## config.mk

```make
export PLATFORM = ihp-sg13g2
export DESIGN_NAME = nv_nvdla_glb_cacc_intr_flat
export DESIGN_NICKNAME = d
export VERILOG_FILES = /design/src/rtl/nv_nvdla_glb_cacc_intr_if.sv /design/src/rtl/nv_nvdla_glb_cacc_intr.sv /design/src/flat_wrapper.sv
export SDC_FILE = /design/constraint.sdc
export NUM_CORES = 1
export LEC_CHECK = 0
export BUFFER_PORTS_ARGS = -buffer_cell sg13g2_buf_2
export CAP_MARGIN = 15
export CORE_AREA = 18 18 163 109
export CTS_CLUSTER_SIZE = 8
export DETAILED_ROUTE_END_ITERATION = 7
export DIE_AREA = 0 0 181 127
export GPL_TIMING_DRIVEN = 0
export SKIP_LAST_GASP = 1
export SYNTH_ARGS = -nofsm -noshare
export SYNTH_HDL_FRONTEND = slang
export SYNTH_SLANG_ARGS = --single-unit
```

## constraint.sdc

```tcl
create_clock -name nvdla_core_clk -period 4.1 [get_ports nvdla_core_clk]
set_input_delay 0.41 -clock nvdla_core_clk [delete_from_list [all_inputs] [get_ports nvdla_core_clk]]
set_output_delay 0.41 -clock nvdla_core_clk [all_outputs]
set_load 0.01 [all_outputs]
```

## src/rtl/nv_nvdla_glb_cacc_intr_if.sv

```systemverilog
// Register access bus between a CSR master and the CACC interrupt collector.
// Read data comes back one cycle after the read strobe, qualified by reg_rd_valid.
interface nv_nvdla_glb_cacc_intr_if;
    logic        reg_wr_en;
    logic        reg_rd_en;
    logic [1:0]  reg_addr;
    logic [31:0] reg_wr_data;
    logic [31:0] reg_rd_data;
    logic        reg_rd_valid;

    modport master (
        output reg_wr_en, reg_rd_en, reg_addr, reg_wr_data,
        input  reg_rd_data, reg_rd_valid
    );

    modport slave (
        input  reg_wr_en, reg_rd_en, reg_addr, reg_wr_data,
        output reg_rd_data, reg_rd_valid
    );
endinterface

```

## src/rtl/nv_nvdla_glb_cacc_intr.sv

```systemverilog
// CACC done-event interrupt collector: sticky status, overflow flags, saturating
// per-group event counters, a mask register and a registered level interrupt.
module nv_nvdla_glb_cacc_intr #(
    parameter int CNT_W = 16
) (
    input  logic                          nvdla_core_clk,
    input  logic                          nvdla_core_rst,
    input  logic [1:0]                    i_cacc2glb_done_intr_dst_pd,
    output logic                          o_cacc_intr,
    nv_nvdla_glb_cacc_intr_if.slave       if_reg
);

    localparam logic [CNT_W-1:0] CNT_MAX = '1;
    localparam logic [CNT_W-1:0] CNT_ONE = {{(CNT_W-1){1'b0}}, 1'b1};

    logic [1:0]       r_status;
    logic [1:0]       r_ovf;
    logic [1:0]       r_mask;
    logic [CNT_W-1:0] r_cnt0;
    logic [CNT_W-1:0] r_cnt1;
    logic             r_intr;
    logic [31:0]      r_rdData;
    logic             r_rdValid;

    logic             w_wrStatus;
    logic             w_wrMask;
    logic             w_wrCnt0;
    logic             w_wrCnt1;
    logic [1:0]       w_pd;
    logic [1:0]       w_statusClr;
    logic [1:0]       w_ovfClr;
    logic [1:0]       w_statusNext;
    logic [1:0]       w_ovfNext;
    logic [1:0]       w_maskNext;
    logic [CNT_W-1:0] w_cnt0Next;
    logic [CNT_W-1:0] w_cnt1Next;
    logic [31:0]      w_rdMux;
    logic             w_unusedWrData;

    assign w_pd       = i_cacc2glb_done_intr_dst_pd;
    assign w_wrStatus = if_reg.reg_wr_en && (if_reg.reg_addr == 2'd0);
    assign w_wrMask   = if_reg.reg_wr_en && (if_reg.reg_addr == 2'd1);
    assign w_wrCnt0   = if_reg.reg_wr_en && (if_reg.reg_addr == 2'd2);
    assign w_wrCnt1   = if_reg.reg_wr_en && (if_reg.reg_addr == 2'd3);

    assign w_statusClr = w_wrStatus ? if_reg.reg_wr_data[1:0] : 2'b00;
    assign w_ovfClr    = w_wrStatus ? if_reg.reg_wr_data[3:2] : 2'b00;

    // A new pulse always wins over W1C; overflow looks at status as held before this edge.
    assign w_statusNext = (r_status & ~w_statusClr) | w_pd;
    assign w_ovfNext    = (r_ovf & ~w_ovfClr) | (w_pd & r_status);
    assign w_maskNext   = w_wrMask ? if_reg.reg_wr_data[1:0] : r_mask;

    assign w_unusedWrData = ^if_reg.reg_wr_data[31:4];

    // A clear that coincides with a pulse leaves the counter at one, not zero.
    always_comb begin
        w_cnt0Next = r_cnt0;
        if (w_wrCnt0) begin
            w_cnt0Next = w_pd[0] ? CNT_ONE : '0;
        end else if (w_pd[0] && (r_cnt0 != CNT_MAX)) begin
            w_cnt0Next = r_cnt0 + CNT_ONE;
        end
    end

    always_comb begin
        w_cnt1Next = r_cnt1;
        if (w_wrCnt1) begin
            w_cnt1Next = w_pd[1] ? CNT_ONE : '0;
        end else if (w_pd[1] && (r_cnt1 != CNT_MAX)) begin
            w_cnt1Next = r_cnt1 + CNT_ONE;
        end
    end

    always_comb begin
        w_rdMux = 32'd0;
        case (if_reg.reg_addr)
            2'd0:    w_rdMux = {28'd0, r_ovf, r_status};
            2'd1:    w_rdMux = {30'd0, r_mask};
            2'd2:    w_rdMux = 32'(r_cnt0);
            default: w_rdMux = 32'(r_cnt1);
        endcase
    end

    always_ff @(posedge nvdla_core_clk or posedge nvdla_core_rst) begin
        if (nvdla_core_rst) begin
            r_status  <= 2'b00;
            r_ovf     <= 2'b00;
            r_mask    <= 2'b00;
            r_cnt0    <= '0;
            r_cnt1    <= '0;
            r_intr    <= 1'b0;
            r_rdData  <= 32'd0;
            r_rdValid <= 1'b0;
        end else begin
            r_status  <= w_statusNext;
            r_ovf     <= w_ovfNext;
            r_mask    <= w_maskNext;
            r_cnt0    <= w_cnt0Next;
            r_cnt1    <= w_cnt1Next;
            r_intr    <= |(w_statusNext & ~w_maskNext);
            r_rdValid <= if_reg.reg_rd_en;
            if (if_reg.reg_rd_en) begin
                r_rdData <= w_rdMux;
            end
        end
    end

    assign o_cacc_intr         = r_intr;
    assign if_reg.reg_rd_data  = r_rdData;
    assign if_reg.reg_rd_valid = r_rdValid;

endmodule

```

## src/flat_wrapper.sv

```systemverilog
// flat-port wrapper written by rule: the top's interface ports become plain ports
module nv_nvdla_glb_cacc_intr_flat 
#(
    parameter int CNT_W = 16
)
  (nvdla_core_clk, nvdla_core_rst, i_cacc2glb_done_intr_dst_pd, o_cacc_intr, if_reg_reg_wr_en, if_reg_reg_rd_en, if_reg_reg_addr, if_reg_reg_wr_data, if_reg_reg_rd_data, if_reg_reg_rd_valid);
  nv_nvdla_glb_cacc_intr_if if_reg_i ();
  input  logic nvdla_core_clk;
  input  logic nvdla_core_rst;
  input  logic [1:0] i_cacc2glb_done_intr_dst_pd;
  output logic o_cacc_intr;
  input wire logic [$bits(if_reg_i.reg_wr_en)-1:0] if_reg_reg_wr_en;
  input wire logic [$bits(if_reg_i.reg_rd_en)-1:0] if_reg_reg_rd_en;
  input wire logic [$bits(if_reg_i.reg_addr)-1:0] if_reg_reg_addr;
  input wire logic [$bits(if_reg_i.reg_wr_data)-1:0] if_reg_reg_wr_data;
  output wire logic [$bits(if_reg_i.reg_rd_data)-1:0] if_reg_reg_rd_data;
  output wire logic [$bits(if_reg_i.reg_rd_valid)-1:0] if_reg_reg_rd_valid;
  assign if_reg_i.reg_wr_en = if_reg_reg_wr_en;
  assign if_reg_i.reg_rd_en = if_reg_reg_rd_en;
  assign if_reg_i.reg_addr = if_reg_reg_addr;
  assign if_reg_i.reg_wr_data = if_reg_reg_wr_data;
  assign if_reg_reg_rd_data = if_reg_i.reg_rd_data;
  assign if_reg_reg_rd_valid = if_reg_i.reg_rd_valid;
  nv_nvdla_glb_cacc_intr #(.CNT_W(CNT_W)) u_core (.nvdla_core_clk(nvdla_core_clk), .nvdla_core_rst(nvdla_core_rst), .i_cacc2glb_done_intr_dst_pd(i_cacc2glb_done_intr_dst_pd), .o_cacc_intr(o_cacc_intr), .if_reg(if_reg_i));
endmodule
```

==> results of run 1 <==
-- worst register-to-register path: stages (launching register included) --
cell and delay [ns]:
dfrbpq_1 0.25, nand4_1 0.35, nor3_2 0.21, and4_1 0.23, nor2_1 0.05, nor3_1 0.09
-- metrics by stage --
stage	hold WS [ns]	total power [mW]	util	cells
2_1_floorplan	0.259	0.906	-	316
3_3_place_gp	0.277	0.947	0.433	344
3_5_place_dp	0.282	0.951	0.444	362
4_1_cts	0.291	1.24	0.461	371
5_1_grt	0.304	1.27	0.461	371
6_report	0.288	1.23	0.461	371
-- placed cells by master (no fill, tap or decap), types with 2 or more instances in the layout --
master / Yosys / layout
dfrbpq_1: 56 / 56
buf_1: 27 / 45
nor2_1: 35 / 35
buf_2: 1 / 29
a21oi_1: 26 / 26
o21ai_1: 19 / 19
nor2b_1: 16 / 16
tielo: 1 / 16
nand2_1: 14 / 14
inv_1: 13 / 13
nand2b_1: 13 / 13
nor3_1: 12 / 12
nand4_1: 11 / 11
nand3_1: 9 / 9
buf_8: 0 / 9
xnor2_1: 6 / 6
xor2_1: 6 / 6
and2_1: 5 / 5
mux2_1: 5 / 5
and3_1: 4 / 4
a22oi_1: 4 / 4
and4_1: 3 / 3
a221oi_1: 3 / 3
nor3_2: 2 / 2
or3_1: 2 / 2
a21o_1: 2 / 2
mux4_1: 2 / 2
nor4_2: 2 / 2
-- state kept, by name, summed over array words and instances, names as in the netlist --
signal,flops
u_core.if_reg.reg_rd_valid,1
u_core.o_cacc_intr,1
u_core.r_mask,2
u_core.r_ovf,2
u_core.if_reg.reg_rd_data,16
u_core.r_cnt0,16
u_core.r_status,2
u_core.r_cnt1,16
-- layout make-up --
cell class / instances / area (um^2) / area share
Inverter: 13 / 70.8 / 0.0122
Clock buffer: 9 / 212 / 0.0367
Sequential cell: 56 / 2740 / 0.474
Multi-Input combinational cell: 203 / 2060 / 0.355
Buffer: 28 / 205 / 0.0354
Tie cell: 16 / 116 / 0.0201
Timing Repair Buffer: 46 / 385 / 0.0665
-- layer usage --
layer / GRT usage / routed length [um] / vias up
Metal5: 0 / 0 / -
Metal4: 0 / 94 / 0
Metal3: 0.107 / 5010 / 27
Metal2: 0.121 / 4230 / 975
Metal1: - / - / 1188
-- logic make-up after synthesis --
logic type      after synthesis  share of synthesized area
simple gates                130                      0.235
flops                        56                      0.540
compound gates               54                      0.102
buf+inv                      41                     0.0543
xor+xnor                     12                     0.0343
mux                           7                     0.0328
other cells                   1                    0.00143
-- worst max path at each step --
| stage | slack (ns) | cells past startpoint | endpoint |
|---|---|---|---|
| global placement | 2.03 | 2 | u_core.if_reg.reg_rd_valid |
| global route | 2.61 | 7 | u_core.if_reg.reg_rd_data[12] |
| detailed placement | 2.52 | 7 | u_core.if_reg.reg_rd_data[12] |
| floorplan | 2.50 | 1 | u_core.if_reg.reg_rd_data[0] |
| finish | 2.72 | 7 | u_core.if_reg.reg_rd_data[12] |
| CTS | 2.71 | 7 | u_core.if_reg.reg_rd_data[12] |
-- power groups by stage --
stage	clock (mW)	sequential (mW)	combinational [mW]
2_1_floorplan	0	0.832	0.0733
3_3_place_gp	0	0.839	0.107
3_5_place_dp	0	0.838	0.113
4_1_cts	0.293	0.831	0.113
5_1_grt	0.310	0.836	0.128
6_report	0.289	0.831	0.114
==> results.toml, run 1 <==
[critical_path]
critPathRequiredTime_ns = 4.14
slowest_delay_ns = 0.18
arrival_ns = 1.43
startpoint_type = "primary input"
crit_chain = "buf_1 > buf_1 > buf_1 > buf_1 > buf_1 > a21oi_1 > o21ai_1"
cp-end-kind = "flip-flop"
r2r-start = "u_core.r_cnt1[0]"
critPathKind = "in -> reg"
reg2reg_to = "u_core.r_cnt1[14]"
worst-path-buf-inv = 5
cpMaxStageDelayCell = "buf_1"
cp_max_fo = 8
r2r_cells = 5
crit_top_cell = "buf_1"
startpoint = "if_reg_reg_addr[0]"
crit_family = "buffers and inverters"
r2r_slack_ns = 2.79

[timing]
fin_crit_ns = 1.38
worst_pin_slew_ns = 0.371
slew_violations = 0
tns_ns = 0
setup_viol = 0
hold_viol_final = 0
finalCritPeriodShare = 0.338
rsz0062_at_grt = "false"
slew_headroom = 0.852
fmax_ghz = 0.723
drv_fanout = 0
setup_ws_ns = 2.72
finalClockSkew_ns = 0.00241

[die]
start_util = 0.405
design.core.area_um2 = 12600
die_h_um = 127
rows = 23
die_w_um = 181
ios = 74
taps = 0
die_area_um2 = 23000

[drt]
antenna_left = 0
drtPass1Iterations = 4
drc = 0
drtIter0Drc = 70
avgViaCountPerCell = 5.90
wl_per_cell_um = 25.2
vias = 2190
totalWireLength_mm = 9.33

[clock_tree]
cts_tree = "built"
cts_buffer_depth = 2
cts_resized = 0
postCtsSetupBuffers = 0
cts.clk_slew.worst_paths_ns = 0.03
htreeDepth = 3
cts_root_buf = "buf_8"
cts_inserted_buffers = 9
clock_sinks = 56
postCtsHoldBufs = 0
insertion_delay_ns = 0.18

[synth]
synth_warnings = 1
seq_area_frac_synth = 0.540
ys.flop_type = "dfrbpq_1"
ys_seq_elements = 56
yosysUniqueCellTypes = 29
synth_area_um2 = 5080
syn_avg_cell_area_um2 = 16.9
synth_common_cells = "56 x dfrbpq_1, 35 x nor2_1, 27 x buf_1"
synth_area_leaders = "dfrbpq_1 54%, nor2_1 5.0%, a21oi_1 4.6%, buf_1 3.9%, o21ai_1 3.4%"
synth_top_area_cell = "dfrbpq_1"
synth_top_area_share = 0.540
synth_cells = 301
yosysMostFrequentCell = "dfrbpq_1"

[outcome]
status = "completed"

[placed_design]
dpl.hpwl_mm = 7.40
place_congestion = 0.482
postPlaceCellArea_um2 = 5580
portBuffers = 28
dpl_worst_slack_ns = 2.52

[power_and_ir_drop]
p_clk_frac = 0.234
intPower_mw = 1.01
p_sw_frac = 0.181
combPwrFrac = 0.092
p_leak_nw = 448
power_frac_seq = 0.674
max-vdd-ir-drop_mv = 1.54
power_density_nw_per_um2 = 213
p_switching_mw = 0.223

[final_layout]
nFillCells = 754
finish.net_count = 413
final_cell_area_um2 = 5790
layout-drive-gt1-share = 0.116
area_growth_pct = 13.9
antenna_cells = 0

[grt]
antenna_found_initial = 0
grt_max_degree = 9
grt_overflow = 0
grtUsageTotal = 0.0565
grt_pass1_vias = 2304
grt_pass1_wl_mm = 14.5

[min_path]
whs_path_depth = 2
worstHoldStart = "u_core.if_reg.reg_rd_data[7]"
holdPathEnd = "u_core.if_reg.reg_rd_data[7]"
worstHoldPathType = "reg -> reg"

[flow_run]
max_cap_violations = 0
(Power assumes the default switching activity.)
==> run 2, diff against run 1 <==
==> constraint.sdc (replaced) <==
create_clock -name nvdla_core_clk -period 1.4 [get_ports nvdla_core_clk]
set_input_delay 0.14 -clock nvdla_core_clk [delete_from_list [all_inputs] [get_ports nvdla_core_clk]]
set_output_delay 0.14 -clock nvdla_core_clk [all_outputs]
set_load 0.01 [all_outputs]
==> run 2 against run 1 <==
Non-clock buffer count rose by 2; total power rose to 2.9 times the previous value; cell count rose by 0.54%; setup slack got worse by 2.6 ns; critical path type is now reg -> reg.
==> results.toml, run 2 (same netlist as run 1, synthesis figures left out) <==
[critical_path]
startpoint = "u_core.r_cnt1[7]"
critPathKind = "reg -> reg"
cpMaxStageDelayCell = "nor4_2"
crit_family = "simple AND/OR/NAND/NOR gates"
cp_max_fo = 6
worst-path-buf-inv = 0
crit_chain = "nand4_1 > nor4_2 > nor3_1 > xnor2_1 > nor2_1"
critPathRequiredTime_ns = 1.45
r2r_slack_ns = 0.12
r2r-start = "u_core.r_cnt1[7]"
startpoint_type = "flip-flop"
cp-end-kind = "flip-flop"
arrival_ns = 1.34
slowest_delay_ns = 0.32
reg2reg_to = "u_core.r_cnt1[4]"
r2r_cells = 5
worst-path-stages = 5

[die]
die_area_um2 = 23000
ios = 74
design.core.area_um2 = 12600
taps = 0
die_w_um = 181
start_util = 0.405
rows = 23
die_h_um = 127

[clock_tree]
cts_root_buf = "buf_8"
cts_inserted_buffers = 9
insertion_delay_ns = 0.18
htreeDepth = 3
clock_sinks = 56
cts_tree = "built"
cts.clk_slew.worst_paths_ns = 0.03
cts_buffer_depth = 2

[final_layout]
final_common_cell = "dfrbpq_1"
final_cell_area_um2 = 5820
antenna_cells = 0
finish.net_count = 415
layout-drive-gt1-share = 0.121
area_growth_pct = 14.5
mostFrequentLayoutCells = "56 x dfrbpq_1, 46 x buf_1, 35 x nor2_1"

[grt]
grtUsageTotal = 0.0565
grt_max_degree = 9
antenna_found_initial = 0
grt_pass1_wl_mm = 14.5
grt_overflow = 0
grt_pass1_vias = 2304

[drt]
vias = 2201
drc = 0
avgViaCountPerCell = 5.90
totalWireLength_mm = 9.47
antenna_left = 0
wl_per_cell_um = 25.4
wl_metal3_mm = 5.02
drtIter0Drc = 82
wl_metal2_mm = 4.34
drtPass1Iterations = 6
wl_metal4_um = 112

[placed_design]
place_congestion = 0.482
portBuffers = 28
postPlaceCellArea_um2 = 5580
dpl.hpwl_mm = 7.40

[min_path]
worstHoldStart = "if_reg_reg_rd_en"
holdPathEnd = "u_core.if_reg.reg_rd_valid"
whs_path_depth = 1
worstHoldPathType = "in -> reg"

[timing]
slew_violations = 0
finalCritPeriodShare = 0.915
worst_pin_slew_ns = 0.373
whs_ns = 0.0554
slew_headroom = 0.851
fmax_ghz = 0.781
finalClockSkew_ns = 0.00250
setup_viol = 0
fin_crit_ns = 1.28
rsz0062_at_grt = "false"
hold_viol_final = 0
drv_fanout = 0

[power_and_ir_drop]
max-vdd-ir-drop_mv = 4.09
p_leak_nw = 447
power_density_nw_per_um2 = 622

[outcome]
status = "completed"

[flow_run]
max_cap_violations = 0
==> run 2: changes by cell type in the layout (fill, tap and decap cells not counted), sizes merged <==
cell | before | now
buf | 83 | 85
==> run 2: how the worst max path moves through the flow <==
stage | end | slack (ns)
6_report | u_core.r_cnt1[4] | 0.12
5_1_grt | u_core.r_cnt0[11] | 0.01
4_1_cts | u_core.r_cnt1[14] | 0.1
3_5_place_dp | u_core.if_reg.reg_rd_data[12] | 0.09
3_3_place_gp | u_core.if_reg.reg_rd_valid | -0.40
2_1_floorplan | u_core.if_reg.reg_rd_data[0] | 0.07
==> run 2: area by class of cell <==
cell class | count | area [um^2]
buffer | 28 | 205
clock buffer | 9 | 212
fill | 750 | 6740
inverter | 13 | 70.8
multi-input combinational | 203 | 2060
sequential | 56 | 2740
tie | 16 | 116
timing repair buffer | 48 | 406
==> run 2: worst reg2reg max path, delay by kind of cell (launching register included) <==
| kind | cells | stage delay (ns) |
|---|---|---|
| and+or+nand+nor | 4 | 0.81 |
| DFF | 1 | 0.24 |
| xor gates and xnor gates | 1 | 0.12 |
==> run 2: metal layers <==
layer | up-vias | share of wire | GRT usage
Metal1 | 1193 | - | -
Metal2 | 980 | 0.46 | 0.121
Metal3 | 28 | 0.53 | 0.107
Metal4 | 0 | 0.012 | 0
Metal5 | - | 0 | 0
==> run 2: repair_timing <==
action                                  4_1_cts  5_1_grt
hold buffers                                  0        0
setup buffers                                 0        2
endpoints found under the setup margin        0        6
gates resized for setup                       0        1
==> run 2: where the power goes <==
group,switching [mW],internal (mW)
logic,0.193,0.146
clock network,0.369,0.473
registers,0.0907,2.34
==> run 2: metrics by stage <==
stage,util,worst slack [ns],setup TNS [ns],power (mW),cells
final,0.463,0.119,0,3.62,373
after global placement,0.433,-0.398,-21.06,2.77,344
after detailed placement,0.444,0.0870,0,2.78,362
after floorplan,-,0.0707,0,2.65,316
after CTS,0.461,0.0997,0,3.62,371
after global routing,0.463,0.0119,0,3.74,373
==> run 3, diff against run 2 <==
--- a/config.mk
+++ b/config.mk
@@ -7,10 +7,10 @@
 export LEC_CHECK = 0
 export BUFFER_PORTS_ARGS = -buffer_cell sg13g2_buf_2
 export CAP_MARGIN = 15
-export CORE_AREA = 18 18 163 109
+export CORE_AREA = 18 18 204 133
 export CTS_CLUSTER_SIZE = 8
 export DETAILED_ROUTE_END_ITERATION = 7
-export DIE_AREA = 0 0 181 127
+export DIE_AREA = 0 0 222 151
 export GPL_TIMING_DRIVEN = 0
 export SKIP_LAST_GASP = 1
 export SYNTH_ARGS = -nofsm -noshare
==> run 3 against run 2 <==
Via count grew 2.8%; largest cell class unchanged; die area is 46% higher; total power increased by 0.24%; critical path type unchanged; sequential share of layout area decreased by 0.059 points; clock skew about the same; flip-flop and latch count is the same; non-clock buffer count is 1 higher; first-iteration DRC count is 62% higher; critical path depth did not move.
==> results.toml, run 3 (same netlist as run 1, synthesis figures left out) <==
[clock_tree]
insertion_delay_ns = 0.17
clock_sinks = 56
cts_inserted_buffers = 9
cts.clk_slew.worst_paths_ns = 0.03
cts_root_buf = "buf_8"
cts_tree = "built"
htreeDepth = 3
cts_buffer_depth = 2

[drt]
drc = 0
wl_per_cell_um = 26.0
antenna_left = 0
drtIter0Drc = 133
totalWireLength_mm = 9.73
vias = 2262
avgViaCountPerCell = 6.05
drtPass1Iterations = 4

[min_path]
worstHoldStart = "if_reg_reg_rd_en"
worstHoldPathType = "in -> reg"

[power_and_ir_drop]
max-vdd-ir-drop_mv = 5.00
power_density_nw_per_um2 = 622
power_mw = 3.62
p_leak_nw = 971

[die]
die_w_um = 222
ios = 74
taps = 0
design.core.area_um2 = 21100
start_util = 0.241
die_h_um = 151
die_area_um2 = 33500
rows = 30

[critical_path]
cp_max_fo = 6
critPathKind = "reg -> reg"
crit_chain = "nand4_1 > nor2_2 > and4_1 > xnor2_1 > nor2_1"
r2r_slack_ns = 0.12
critPathRequiredTime_ns = 1.45
startpoint_type = "flip-flop"
slowest_delay_ns = 0.34
worst-path-buf-inv = 0
r2r-start = "u_core.r_cnt1[2]"
arrival_ns = 1.33
crit_family = "simple AND/OR/NAND/NOR gates"
cp-end-kind = "flip-flop"
startpoint = "u_core.r_cnt1[2]"
cpMaxStageDelayCell = "nand4_1"

[timing]
fmax_ghz = 0.779
tns_ns = 0
slew_violations = 0
rsz0062_at_grt = "false"
setup_viol = 0
slew_headroom = 0.862
finalCritPeriodShare = 0.917
worst_pin_slew_ns = 0.346
drv_fanout = 0
hold_viol_final = 0
finalClockSkew_ns = 0.00261
fin_crit_ns = 1.28
setup_ws_ns = 0.117

[final_layout]
mostFrequentLayoutCells = "56 x dfrbpq_1, 47 x buf_1, 35 x nor2_1"
layout-drive-gt1-share = 0.120
finish.net_count = 416
area_growth_pct = 14.6
nFillCells = 1437
final_common_cell = "dfrbpq_1"
final_cells = 374
antenna_cells = 0
final_cell_area_um2 = 5820

[placed_design]
dpl_worst_slack_ns = 0.0687
place_congestion = 0.450
dpl.hpwl_mm = 7.88
portBuffers = 28
postPlaceCellArea_um2 = 5580
placed_cells = 363

[outcome]
status = "completed"

[grt]
grt_pass1_vias = 2368
grt_overflow = 0
grt_pass1_wl_mm = 15.4
antenna_found_initial = 0
grt_max_degree = 9
grtUsageTotal = 0.0398

[flow_run]
max_cap_violations = 0
-- run 3: changes by cell type in the layout (fill, tap and decap cells not counted), sizes merged --
cell and delta:
buf +1
-- run 3: area by class of cell --
cell class,count,area [um^2],area share
buffer,28,205,0.0352
clock buffer,9,212,0.0364
multi-input combinational,203,2060,0.354
timing repair buffer,49,414,0.0710
sequential,56,2740,0.471
inverter,13,70.8,0.0121
tie,16,116,0.0199
-- run 3: where the power goes --
group,internal [mW],switching [mW]
clock network,0.473,0.365
logic,0.146,0.199
registers,2.34,0.0955
-- run 3: path summary, 6_finish.rpt --
| kind | to | cells past startpoint |
|---|---|---|
| min | u_core.if_reg.reg_rd_valid | 1 |
| min in group asynchronous | u_core.if_reg.reg_rd_data[6] | 3 |
| max in group asynchronous | u_core.r_cnt0[0] | 6 |
| max reg2reg | u_core.r_cnt1[13] | 5 |
| max | u_core.r_cnt1[13] | 5 |
| min reg2reg | u_core.if_reg.reg_rd_data[12] | 2 |
-- run 3: through the flow --
stage | hold WS, ns | utilization
after global routing | 0.0418 | 0.276
after CTS | 0.0507 | 0.275
final | 0.0588 | 0.276
after detailed placement | 0.239 | 0.265
after global placement | 0.237 | 0.258
after floorplan | 0.172 | -
-- run 3: per-layer routing --
metal	routed length, um	GRT usage
Metal2	4710	0.0900
Metal3	4910	0.0712
Metal4	104	0
Metal5	0	0
-- run 3: what timing repair did --
| item | in CTS | in global routing |
|---|---|---|
| endpoints found under the hold margin | 0 | 0 |
| setup buffers | 0 | 2 |
| gates resized for setup | 0 | 1 |
| setup endpoints to repair | 0 | 5 |
| hold buffers | 0 | 0 |
